### src/rtl/adder_pkg.sv
// Shared defaults and result type for the adder block.
package adder_pkg;

    localparam int WIDTH_DEF     = 4;
    localparam int ACC_WIDTH_DEF = 8;

    // Result of one addition at the default operand width: carry-out in the MSB.
    typedef logic [WIDTH_DEF:0] sum_t;

    // Occupancy of the two-entry result queue.
    typedef enum logic [1:0] {
        FIFO_EMPTY = 2'd0,
        FIFO_ONE   = 2'd1,
        FIFO_FULL  = 2'd2
    } fifo_level_e;

endpackage

### src/rtl/adder_fifo.sv
// Two-entry valid/ready queue holding registered adder results.
// Storage is not reset; occupancy and pointers are, and the output
// is forced to zero while the queue is empty.
module adder_fifo
    import adder_pkg::*;
#(
    parameter int DATA_W = WIDTH_DEF + 1
) (
    input  logic              clk,
    input  logic              rst_n,
    input  logic              in_valid,
    output logic              in_ready,
    input  logic [DATA_W-1:0] in_data,
    output logic              out_valid,
    input  logic              out_ready,
    output logic [DATA_W-1:0] out_data
);

    logic [DATA_W-1:0] mem_p1 [2];
    logic              wr_ptr;
    logic              rd_ptr;
    fifo_level_e       level;
    logic              push;
    logic              pop;

    // Handshake decode: a full queue refuses pushes even when popping.
    always_comb begin
        in_ready  = (level != FIFO_FULL);
        out_valid = (level != FIFO_EMPTY);
        push      = in_valid && in_ready;
        pop       = out_valid && out_ready;
        out_data  = out_valid ? mem_p1[rd_ptr] : '0;
    end

    // Data storage: written on every accepted push.
    always_ff @(posedge clk) begin
        if (push) begin
            mem_p1[wr_ptr] <= in_data;
        end
    end

    // Pointers and occupancy; reset empties the queue immediately.
    always_ff @(posedge clk or negedge rst_n) begin
        if (!rst_n) begin
            wr_ptr <= 1'b0;
            rd_ptr <= 1'b0;
            level  <= FIFO_EMPTY;
        end else begin
            if (push) begin
                wr_ptr <= ~wr_ptr;
            end
            if (pop) begin
                rd_ptr <= ~rd_ptr;
            end
            unique case ({push, pop})
                2'b10: level <= (level == FIFO_EMPTY) ? FIFO_ONE : FIFO_FULL;
                2'b01: level <= (level == FIFO_FULL) ? FIFO_ONE : FIFO_EMPTY;
                default: level <= level;
            endcase
        end
    end

endmodule

### src/rtl/adder.sv
// Unsigned adder with a combinational sum, a registered two-entry
// result queue, and a saturating running accumulator.
module adder
    import adder_pkg::*;
#(
    parameter int WIDTH     = WIDTH_DEF,
    parameter int ACC_WIDTH = ACC_WIDTH_DEF
) (
    input  logic                 clk,
    input  logic                 rst_n,
    input  logic [WIDTH-1:0]     a,
    input  logic [WIDTH-1:0]     b,
    output logic [WIDTH:0]       sum,
    input  logic                 in_valid,
    output logic                 in_ready,
    output logic                 out_valid,
    input  logic                 out_ready,
    output logic [WIDTH:0]       out_sum,
    input  logic                 acc_en,
    input  logic                 acc_clr,
    output logic [ACC_WIDTH-1:0] acc,
    output logic                 acc_sat
);

    typedef logic [WIDTH:0] res_t;

    res_t                 sum_p0;
    logic                 accept_p0;
    logic [ACC_WIDTH:0]   acc_next_p0;
    logic [ACC_WIDTH-1:0] acc_p1;
    logic                 sat_p1;

    // Saturating accumulate: MSB of the result flags a clamp, the rest is
    // min(acc + s, 2^ACC_WIDTH-1). ACC_WIDTH >= WIDTH+1 so s always fits.
    function automatic logic [ACC_WIDTH:0] sat_add(input logic [ACC_WIDTH-1:0] cur,
                                                   input res_t s);
        logic [ACC_WIDTH:0] ext;
        logic [ACC_WIDTH:0] wide;
        ext          = '0;
        ext[WIDTH:0] = s;
        wide         = {1'b0, cur} + ext;
        if (wide[ACC_WIDTH]) begin
            sat_add = {1'b1, {ACC_WIDTH{1'b1}}};
        end else begin
            sat_add = {1'b0, wide[ACC_WIDTH-1:0]};
        end
    endfunction

    // Combinational sum, independent of clock and reset.
    always_comb begin
        sum_p0      = res_t'(a) + res_t'(b);
        sum         = sum_p0;
        accept_p0   = in_valid && in_ready;
        acc_next_p0 = sat_add(acc_p1, sum_p0);
    end

    // Result queue: accepted sums land on out_sum one edge later.
    adder_fifo #(
        .DATA_W (WIDTH + 1)
    ) u_fifo (
        .clk       (clk),
        .rst_n     (rst_n),
        .in_valid  (in_valid),
        .in_ready  (in_ready),
        .in_data   (sum_p0),
        .out_valid (out_valid),
        .out_ready (out_ready),
        .out_data  (out_sum)
    );

    // Accumulator: clear wins over accumulate; saturation flag is sticky.
    always_ff @(posedge clk or negedge rst_n) begin
        if (!rst_n) begin
            acc_p1 <= '0;
            sat_p1 <= 1'b0;
        end else if (acc_clr) begin
            acc_p1 <= '0;
            sat_p1 <= 1'b0;
        end else if (accept_p0 && acc_en) begin
            acc_p1 <= acc_next_p0[ACC_WIDTH-1:0];
            sat_p1 <= sat_p1 | acc_next_p0[ACC_WIDTH];
        end
    end

    // Registered accumulator state drives the ports directly.
    always_comb begin
        acc     = acc_p1;
        acc_sat = sat_p1;
    end

endmodule

### config.mk
export PLATFORM = ihp-sg13g2
export DESIGN_NAME = adder
export DESIGN_NICKNAME = d
export VERILOG_FILES = /design/src/rtl/adder_pkg.sv /design/src/rtl/adder_fifo.sv /design/src/rtl/adder.sv
export SDC_FILE = /design/constraint.sdc
export NUM_CORES = 1
export LEC_CHECK = 0
export BUFFER_PORTS_ARGS = -buffer_cell sg13g2_buf_2
export CELL_PAD_IN_SITES_DETAIL_PLACEMENT = 0
export CELL_PAD_IN_SITES_GLOBAL_PLACEMENT = 2
export CORE_MARGIN = 25
export CORE_UTILIZATION = 30
export CTS_CLUSTER_DIAMETER = 60
export CTS_CLUSTER_SIZE = 5
export DETAILED_ROUTE_END_ITERATION = 6
export GPL_TIMING_DRIVEN = 0
export PLACE_DENSITY = 0.81
export SLEW_MARGIN = 15
export SYNTH_ARGS = -nofsm -noshare
export SYNTH_HDL_FRONTEND = slang
export SYNTH_SLANG_ARGS = --single-unit
### constraint.sdc
create_clock -name clk -period 1.7 [get_ports clk]
set_input_delay 0.34 -clock clk [delete_from_list [all_inputs] [get_ports clk]]
set_output_delay 0.34 -clock clk [all_outputs]
set_load 0.01 [all_outputs]
==> results of run 1 <==
==> final cells by class <==
cell class	instances	area share [%]
inverters	8	1.36
tie cells	10	2.27
flip-flops and latches	23	35.2
plain buffers	6	3.74
multi-input cells	125	42.1
clock buffers	5	2.27
clock inverters	1	0.170
repair buffers	46	13.0
==> logic make-up after synthesis <==
family | Yosys count | share of synthesized area (%)
other | 1 | 0.280
AO/OA/AOI/OAI | 32 | 12.2
buffers and inverters | 14 | 4.62
flip-flops | 23 | 43.5
AND/OR/NAND/NOR | 70 | 25.0
multiplexers | 10 | 7.14
XOR/XNOR | 13 | 7.28
==> worst max path at each step <==
| stage | start | end | slack (ns) | cells past startpoint |
|---|---|---|---|---|
| after floorplan | a[0] | acc[6] | -0.16 | 9 |
| after global placement | b[1] | acc_sat | -0.51 | 9 |
| after detailed placement | b[1] | acc[3] | -0.48 | 10 |
| after CTS | b[1] | acc[6] | 0.04 | 11 |
| after global routing | b[0] | acc[6] | -0.05 | 11 |
| final | b[0] | acc[6] | 0.06 | 11 |
==> registers in the layout, summed over array words and instances, names as in the netlist <==
| name | flops |
|---|---|
| u_fifo.rd_ptr | 1 |
| acc | 8 |
| u_fifo.mem_p1 | 10 |
| u_fifo.level | 2 |
| acc_sat | 1 |
| u_fifo.wr_ptr | 1 |
==> power groups by stage <==
stage          Clock (mW)  Combinational (mW)  Sequential (mW)
2_1_floorplan           0               0.321            0.997
3_3_place_gp            0               0.458             1.02
3_5_place_dp            0               0.471             1.02
4_1_cts             0.235               0.479             1.01
5_1_grt             0.255               0.544             1.02
6_report            0.226               0.482             1.00
==> per-stage QoR <==
| step | power (mW) | instances | hold WS (ns) | instance area (sq um) |
|---|---|---|---|---|
| finish | 1.71 | 224 | 0.290 | 3200 |
| global route | 1.82 | 224 | 0.303 | 3200 |
| detailed placement | 1.49 | 208 | 0.280 | 3000 |
| floorplan | 1.32 | 172 | 0.263 | 2680 |
| global placement | 1.47 | 203 | 0.276 | 2960 |
| CTS | 1.72 | 218 | 0.294 | 3110 |
==> layer usage <==
layer	track usage, %	vias up	routed length (um)
Metal4	0	0	56
Metal1	-	694	-
Metal5	0	-	0
Metal3	5.98	14	2170
Metal2	9.87	543	3150
==> worst register-to-register path, delay by kind of cell, from the launching register on <==
family,cells,stage delay (ns)
AND/OR/NAND/NOR,5,0.77
flip-flops,1,0.24
buffers and inverters,1,0.17
AO/OA/AOI/OAI,2,0.16
multiplexers,1,0.14
==> what timing repair did <==
action,4_1_cts,5_1_grt
gates resized for setup,1,6
setup endpoints to repair,8,9
setup buffers,4,6
pin swaps,3,7
==> Yosys cell counts (all sizes together) <==
library cell	instances
dfrbpq	23
tiehi	1
xor2	7
nand2b	8
xnor2	6
or2	2
buf	6
nor3	8
a221oi	4
nand4	1
nor4	5
and3	2
and2	3
nand3	6
mux2	10
a21oi	20
o21ai	8
nor2b	4
and4	1
or3	1
nor2	10
inv	8
nand2	19
==> flow_summary.yaml, run 1 <==
placement:
  gp_congestion: 0.507
  port_buffers: 31
  pre_cts_ws_ns: -0.481
  place_hpwl_um: 4190
sta:
  drv_fanout: 0
  setup-tns-final_ns: 0
  layout_min_cycle_time_ns: 1.64
  rsz0062_at_grt: "yes"
  worst_slew_pin_slew_ns: 0.311
  slew_headroom_pct: 87.6
  finalHoldViolCount: 0
  setup_viol: 0
  slew_viol_final: 0
  max_freq_mhz: 609
  clock_skew_ns: 0.00269
  finalCritPeriodShare_pct: 96.6
  setup_ws_ns: 0.0575
grt:
  grt_pass1_vias: 1334
  grt_max_degree: 9
  grt_pass1_wl_um: 8650
  grt_usage_pct: 3.85
  antenna_found_initial: 0
  grt-ovfl-total: 0
setup_path:
  critPathSlowestCell: "nor2_1"
  ff2ff_path_depth: 9
  crit_family: "simple AND/OR/NAND/NOR gates"
  cp_cell_sequence: "buf_16 > buf_1 > o21ai_1 > o21ai_1 > nand3_1 > nor2_1 > nor4_2 > nor4_2 > buf_4 > nand3_1 > mux2_1"
  critPathMaxStageDelay_ns: 0.24
  ff2ff_setup_slack_ns: 0.11
  required_ns: 1.78
  critical_path_buf_inv_count: 3
  cp-end-kind: "flop"
  crit_type: "in -> reg"
  r2r-end: "acc[6]"
  startpoint_type: "primary input"
  crit_fanout: 8
  cp.arrival_ns: 1.72
  r2r-start: "acc[0]"
layout:
  multiInputGateArea_sq_um: 1350
  fin_nets: 239
  fin_util_pct: 38.3
  regArea_sq_um: 1130
  n_fill_cell: 571
  syn_to_final_growth_pct: 23.6
  final_common_cell: "buf_2"
  mostFrequentLayoutCells: "buf_2, dfrbpq_1, nand2_1, a21oi_1, buf_1"
  diodes: 0
  drive_above_1_share_pct: 23.2
clocking:
  clk_pin_slew_worst_paths_ns: 0.05
  cts_buffer_depth: 2
  numCtsBuffers: 5
  tritoncts: "done"
  hold_buffers: 0
  clock_latency_ns: 0.19
  numClockSinks: 23
  cts_max_level: 2
  cts-root-buf: "buf_4"
die:
  start_util_pct: 31.0
  ios: 35
  fp.dieH_um: 143
  fp.coreArea_sq_um: 8360
  dieArea_sq_um: 20400
  dieWidth_um: 143
  rows: 24
  taps: 0
drt:
  wl_per_cell_um: 24.0
  routed_via_density: 5.58
  routed_wl_um: 5380
  dr.first_iter.drc_count: 55
  drtAntennaViolNets: 0
  drt_pass1_iterations: 4
  drc: 0
  vias: 1251
pwr:
  clkPwrFrac_pct: 13.2
  switching_share_pct: 23.1
  p_comb_share_pct: 28.1
  p_sw_uw: 395
  p_int_mw: 1.32
  cellLeakagePower_nw: 333
  p_seq_share_pct: 58.7
  p_per_area_nw_per_um2: 534
  irDropWorstVdd_uv: 6320
hold_path:
  hp-class: "reg -> reg"
  min_path_cells: 2
  min_from: "u_fifo.mem_p1[1][2]"
  holdPathEnd: "u_fifo.mem_p1[1][2]"
yosys:
  synth_area_per_cell_sq_um: 15.9
  synth_cells: 163
  synth-seq-area-share_pct: 43.5
  synthTopCellsByArea: "dfrbpq_1, a21oi_1, mux2_1, nand2_1, xor2_1"
  synth_top_area_share_pct: 43.5
  synth.cell_area_sq_um: 2590
  synthDistinctLibCells: 29
  yosysTopAreaCell: "dfrbpq_1"
  ys_seq_elements: 23
  ys.warnings.count: 1
job:
  max-cap-violations: 0
status:
  status: "finished, final reports clean"
No activity file was read; power rests on OpenSTA's default activity.
==> run 2, diff against run 1 <==
Settings changed: PLACE_DENSITY 0.81 to 0.8, SYNTH_HIERARCHICAL set to 1.
==> run 2 against run 1 <==
Against the previous run:
- global-route usage is 0.21 points lower
- total power is 4.1% higher
- first-iteration DRC count rose by 3.6%
- clock power about the same
- worst hold slack improved by 0.0086 ns
- area after synthesis rose by 5.5%
- non-clock buffer count up 11
- final cell count is 8.9% higher
- largest cell class unchanged
- clock skew fell by 0.00091 ns
- die area grew 3.6%
- routed wire length rose by 7.4%
==> flow_summary.yaml, run 2 <==
yosys:
  ys.flop_type: "dfrbpq_1"
  synth-seq-area-share_pct: 41.2
  yosys-top-cells-count: "dfrbpq_1, a21oi_1, nand2_1, o21ai_1"
  synth_area_per_cell_sq_um: 15.8
  ys_seq_elements: 23
  synthDistinctLibCells: 33
  ys.warnings.count: 4
  synth_top_area_share_pct: 41.2
  synth_cells: 173
  synth.cell_area_sq_um: 2740
  synthTopCellsByArea: "dfrbpq_1, mux2_1, xnor2_1, a21oi_1, o21ai_1"
  yosysTopAreaCell: "dfrbpq_1"
  synthMostInstantiatedCell: "dfrbpq_1"
layout:
  fin_util_pct: 40.7
  n_fill_cell: 565
  stdcell_count: 244
  diodes: 0
  drive_above_1_share_pct: 24.2
  syn_to_final_growth_pct: 28.2
  mostFrequentLayoutCells: "buf_2, buf_1, dfrbpq_1, nand2_1, o21ai_1"
  largest_reg_flops: 10
  fin_nets: 259
  final_common_cell: "buf_2"
  regMostFlops: "u_fifo/mem_p1"
setup_path:
  crit_fanout: 6
  cp-end-kind: "flop"
  cp.arrival_ns: 1.67
  critical_path_buf_inv_count: 4
  cp_cell_sequence: "buf_8 > a22oi_1 > o21ai_1 > buf_2 > nand4_1 > buf_1 > and4_2 > o21ai_1 > a21o_2 > nand4_1 > buf_4 > a21oi_2"
  required_ns: 1.76
  crit_family: "compound AO/OA/AOI/OAI gates"
  crit_type: "in -> reg"
  startpoint_type: "primary input"
  critPathSlowestCell: "nand4_1"
  critPathMaxStageDelay_ns: 0.17
sta:
  drv_fanout: 0
  finalCritPeriodShare_pct: 94.3
  rsz0062_at_grt: "yes"
  layout_min_cycle_time_ns: 1.60
  clock_skew_ns: 0.00179
  worst_slew_pin_slew_ns: 0.257
  slew_viol_final: 0
  setup_viol: 0
  setup_ws_ns: 0.0972
  finalHoldViolCount: 0
  max_freq_mhz: 624
  slew_headroom_pct: 89.7
grt:
  grt-ovfl-total: 0
  grtUsagemetal3_pct: 6.26
  grt_pass1_vias: 1447
  grt_max_degree: 9
  grtUsagemetal4_pct: 0
  grt_use_metal2_pct: 8.55
  grt-busiest-layer: "Metal2"
  grt_pass1_wl_um: 8870
  antenna_found_initial: 0
  grt_usage_pct: 3.64
drt:
  dr.first_iter.drc_count: 57
  drtAntennaViolNets: 0
  wl_per_cell_um: 23.7
  routed_via_density: 5.78
  drt_pass1_iterations: 4
  vias: 1410
  routed_wl_um: 5780
  drc: 0
clocking:
  cts-root-buf: "buf_4"
  clock_latency_ns: 0.19
  cts_buffer_depth: 2
  tritoncts: "done"
  hold_buffers: 0
  numCtsBuffers: 5
  cts_max_level: 2
  numClockSinks: 23
  clk_pin_slew_worst_paths_ns: 0.04
pwr:
  p_per_area_nw_per_um2: 508
  irDropWorstVdd_uv: 2110
  fin_total_pwr_mw: 1.78
  cellLeakagePower_nw: 335
placement:
  dp.cells: 221
  port_buffers: 33
  gp_congestion: 0.495
  pre_cts_ws_ns: -0.396
  place_hpwl_um: 4390
die:
  fp.coreArea_sq_um: 8620
  ios: 35
  dieWidth_um: 146
  fp.dieH_um: 146
  taps: 0
  dieArea_sq_um: 21200
  start_util_pct: 31.7
  rows: 24
status:
  status: "finished, final reports clean"
hold_path:
  hp-class: "reg -> reg"
job:
  max-cap-violations: 0
[run 2: final timing paths]
check | start | to | slack [ns] | cells after the start
min | u_fifo/wr_ptr | u_fifo/wr_ptr | 0.30 | 1
max in group asynchronous | rst_n | u_fifo/wr_ptr | 0.88 | 3
max | a[0] | acc[3] | 0.1 | 12
min reg2reg | u_fifo/wr_ptr | u_fifo/wr_ptr | 0.30 | 1
min in group asynchronous | rst_n | acc[2] | 0.52 | 2
max reg2reg | acc[0] | acc[3] | 0.15 | 9
[run 2: final cells by class]
type | count | area [sq um] | area share (%)
sequential | 23 | 1130 | 32.1
timing repair buffer | 56 | 577 | 16.5
tie | 10 | 72.6 | 2.07
inverter | 4 | 21.8 | 0.621
multi-input combinational | 138 | 1550 | 44.3
buffer | 7 | 76.2 | 2.17
clock inverter | 1 | 5.44 | 0.155
clock buffer | 5 | 72.6 | 2.07
[run 2: cell families (layout without fill, tap and decap cells)]
| group | Yosys count | count (layout) | share of synthesized area (%) |
|---|---|---|---|
| and+or+nand+nor | 72 | 72 | 24.8 |
| AOI/OAI and AO/OA | 40 | 40 | 15.0 |
| DFF | 23 | 23 | 41.2 |
| xor gates and xnor gates | 16 | 16 | 8.49 |
| buffers and inverters | 11 | 73 | 3.58 |
| muxes | 10 | 10 | 6.63 |
| other | 1 | 10 | 0.265 |
[run 2: timing repair]
action | CTS | global route
setup endpoints to repair | 9 | 11
resized for setup | 0 | 18
pin swaps | 2 | 10
setup buffers | 4 | 13
[run 2: per-layer routing]
metal   wire length, um  vias to the layer above
Metal1                -                      763
Metal5                0                        -
Metal3             2650                       11
Metal4               52                        0
Metal2             3070                      636
[run 2: power breakdown]
group | switching, mW | internal, mW | total [mW]
registers | 0.0635 | 0.948 | 1.01
logic | 0.244 | 0.302 | 0.545
clock network | 0.114 | 0.110 | 0.224
total | 0.421 | 1.36 | 1.78
[run 2: stage by stage]
step	TNS, ns	hold slack (ns)	cell area (sq um)
floorplan	0	0.269	2800
global placement	-2.92	0.280	3100
detailed placement	-2.77	0.284	3140
CTS	0	0.299	3260
global route	-0.355	0.314	3510
finish	0	0.298	3510
==> run 3, diff against run 2 <==
Settings changed: CORE_MARGIN 25 to 24.
==> run 3 against run 2 <==
Against the previous run:
- combinational power is 4.0% lower
- sequential power hardly changed
- clock-buffer cell count stayed put
- die area is 2.7% lower
- routed wire length is 0.50% lower
- register-to-register slack worse by 0.04 ns
- worst hold slack better by 0.00056 ns
- maximum frequency is 2.3% lower
- clock power hardly changed
- flip-flop and latch count stayed put
- non-clock buffer count is 5 lower
==> flow_summary.yaml, run 3 (synthesized netlist as in run 2, its figures left out) <==
drt:
  wl_per_cell_um: 24.1
  drt-metal2-wl_um: 3150
  routed_via_density: 5.76
  drc: 0
  routed_wl_um: 5750
  top_layer: "Metal4"
  vias: 1377
  drt_pass1_iterations: 4
  drtAntennaViolNets: 0
  dr.first_iter.drc_count: 51
  dr_wl_metal3_um: 2580
  metal4_length_um: 15
die:
  start_util_pct: 31.7
  rows: 24
  dieWidth_um: 144
  fp.coreArea_sq_um: 8620
  taps: 0
  ios: 35
  dieArea_sq_um: 20600
  fp.dieH_um: 144
grt:
  antenna_found_initial: 0
  grt_usage_pct: 3.90
  grt_pass1_wl_um: 9000
  grt_max_degree: 9
  grt-ovfl-total: 0
  grt_pass1_vias: 1439
setup_path:
  cp.arrival_ns: 1.70
  crit_start: "a[0]"
  crit_type: "in -> reg"
  ff2ff_path_depth: 9
  ff2ff_setup_slack_ns: 0.11
  startpoint_type: "primary input"
  worst_path_most_repeated_cell: "o21ai_1"
  setup.worst_path.end: "acc_sat"
  critPathSlowestCell: "a221oi_1"
  r2r-end: "acc_sat"
  required_ns: 1.76
  critPathMaxStageDelay_ns: 0.18
  cp-end-kind: "flop"
  r2r-start: "acc[0]"
  crit_fanout: 6
  cp_cell_sequence: "buf_2 > a22oi_1 > buf_1 > o21ai_1 > and3_1 > o21ai_1 > a221oi_1 > a21o_2 > nand4_1 > buf_4 > a21oi_1"
placement:
  placed_cell_area_sq_um: 3140
  gp_congestion: 0.482
  dp.cells: 221
  pre_cts_ws_ns: -0.368
  place_hpwl_um: 4500
  port_buffers: 33
sta:
  slew_viol_final: 0
  slew_headroom_pct: 88.8
  clock_skew_ns: 0.00184
  setup_viol: 0
  finalCritPeriodShare_pct: 96.5
  worst_slew_pin_slew_ns: 0.280
  layout_min_cycle_time_ns: 1.64
  finalHoldViolCount: 0
  rsz0062_at_grt: "yes"
  max_freq_mhz: 610
  drv_fanout: 0
  setup_ws_ns: 0.0594
hold_path:
  min_from: "u_fifo/wr_ptr"
  hp-class: "reg -> reg"
pwr:
  irDropWorstVdd_uv: 3860
  fin_total_pwr_mw: 1.76
  p_per_area_nw_per_um2: 528
  cellLeakagePower_nw: 342
layout:
  fin_nets: 254
  syn_to_final_growth_pct: 21.8
  regMostFlops: "u_fifo/mem_p1"
  largest_reg_flops: 10
  diodes: 0
  design_area_sq_um: 3330
  stdcell_count: 239
  mostFrequentLayoutCells: "buf_2, dfrbpq_1, buf_1, a21oi_1"
  drive_above_1_share_pct: 22.2
  final_common_cell: "buf_2"
job:
  max-cap-violations: 0
clocking:
  cts_buffer_depth: 2
  tritoncts: "done"
  cts_max_level: 2
  numCtsBuffers: 5
  numClockSinks: 23
  clock_latency_ns: 0.19
  clk_pin_slew_worst_paths_ns: 0.04
  cts-root-buf: "buf_4"
status:
  status: "finished, final reports clean"
-- run 3: changes by cell type in the layout (fill, tap and decap cells not counted), sizes merged --
cell  change
buf       -5
-- run 3: stage by stage --
stage / hold WS [ns] / utilization, % / setup TNS (ns)
after global placement: 0.279 / 36.0 / -2.69
after global routing: 0.304 / 38.6 / -0.104
after detailed placement: 0.286 / 36.5 / -2.57
after floorplan: 0.269 / - / 0
after CTS: 0.302 / 37.7 / 0
final: 0.299 / 38.6 / 0
-- run 3: area by class of cell --
class,count,area (sq um)
clock inverters,1,5.44
multi-input cells,138,1520
tie cells,10,72.6
fillers,575,5290
repair buffers,51,439
inverters,4,21.8
flip-flops and latches,23,1130
clock buffers,5,72.6
plain buffers,7,76.2
-- run 3: worst min path at each step --
stage	end	slack, ns	depth (start not counted)
finish	u_fifo/wr_ptr	0.30	1
global route	acc[1]	0.30	2
CTS	u_fifo/wr_ptr	0.30	1
detailed placement	u_fifo/wr_ptr	0.29	1
global placement	u_fifo/wr_ptr	0.28	1
floorplan	u_fifo/wr_ptr	0.27	1
-- run 3: report_power, final --
group          switching [mW]  internal (mW)
Sequential             0.0626          0.948
Combinational           0.237          0.286
Clock                   0.114          0.110
Total                   0.414           1.34
-- run 3: critical path: cells and delay by family --
| kind | cells | cell delay [ns] |
|---|---|---|
| AOI/OAI and AO/OA | 6 | 0.79 |
| buffers and inverters | 3 | 0.30 |
| and+or+nand+nor | 2 | 0.26 |
-- run 3: per-layer routing --
metal   GRT usage [%]  up-vias
Metal1              -      756
Metal4              0        0
Metal2           9.53      617
Metal3           6.42        4
Metal5              0        -
-- run 3: what timing repair did --
item / CTS / global route
pin swaps: 2 / 5
setup buffers: 3 / 9
resized for setup: 0 / 4
hold buffers: 0 / 0
endpoints found under the setup margin: 9 / 11
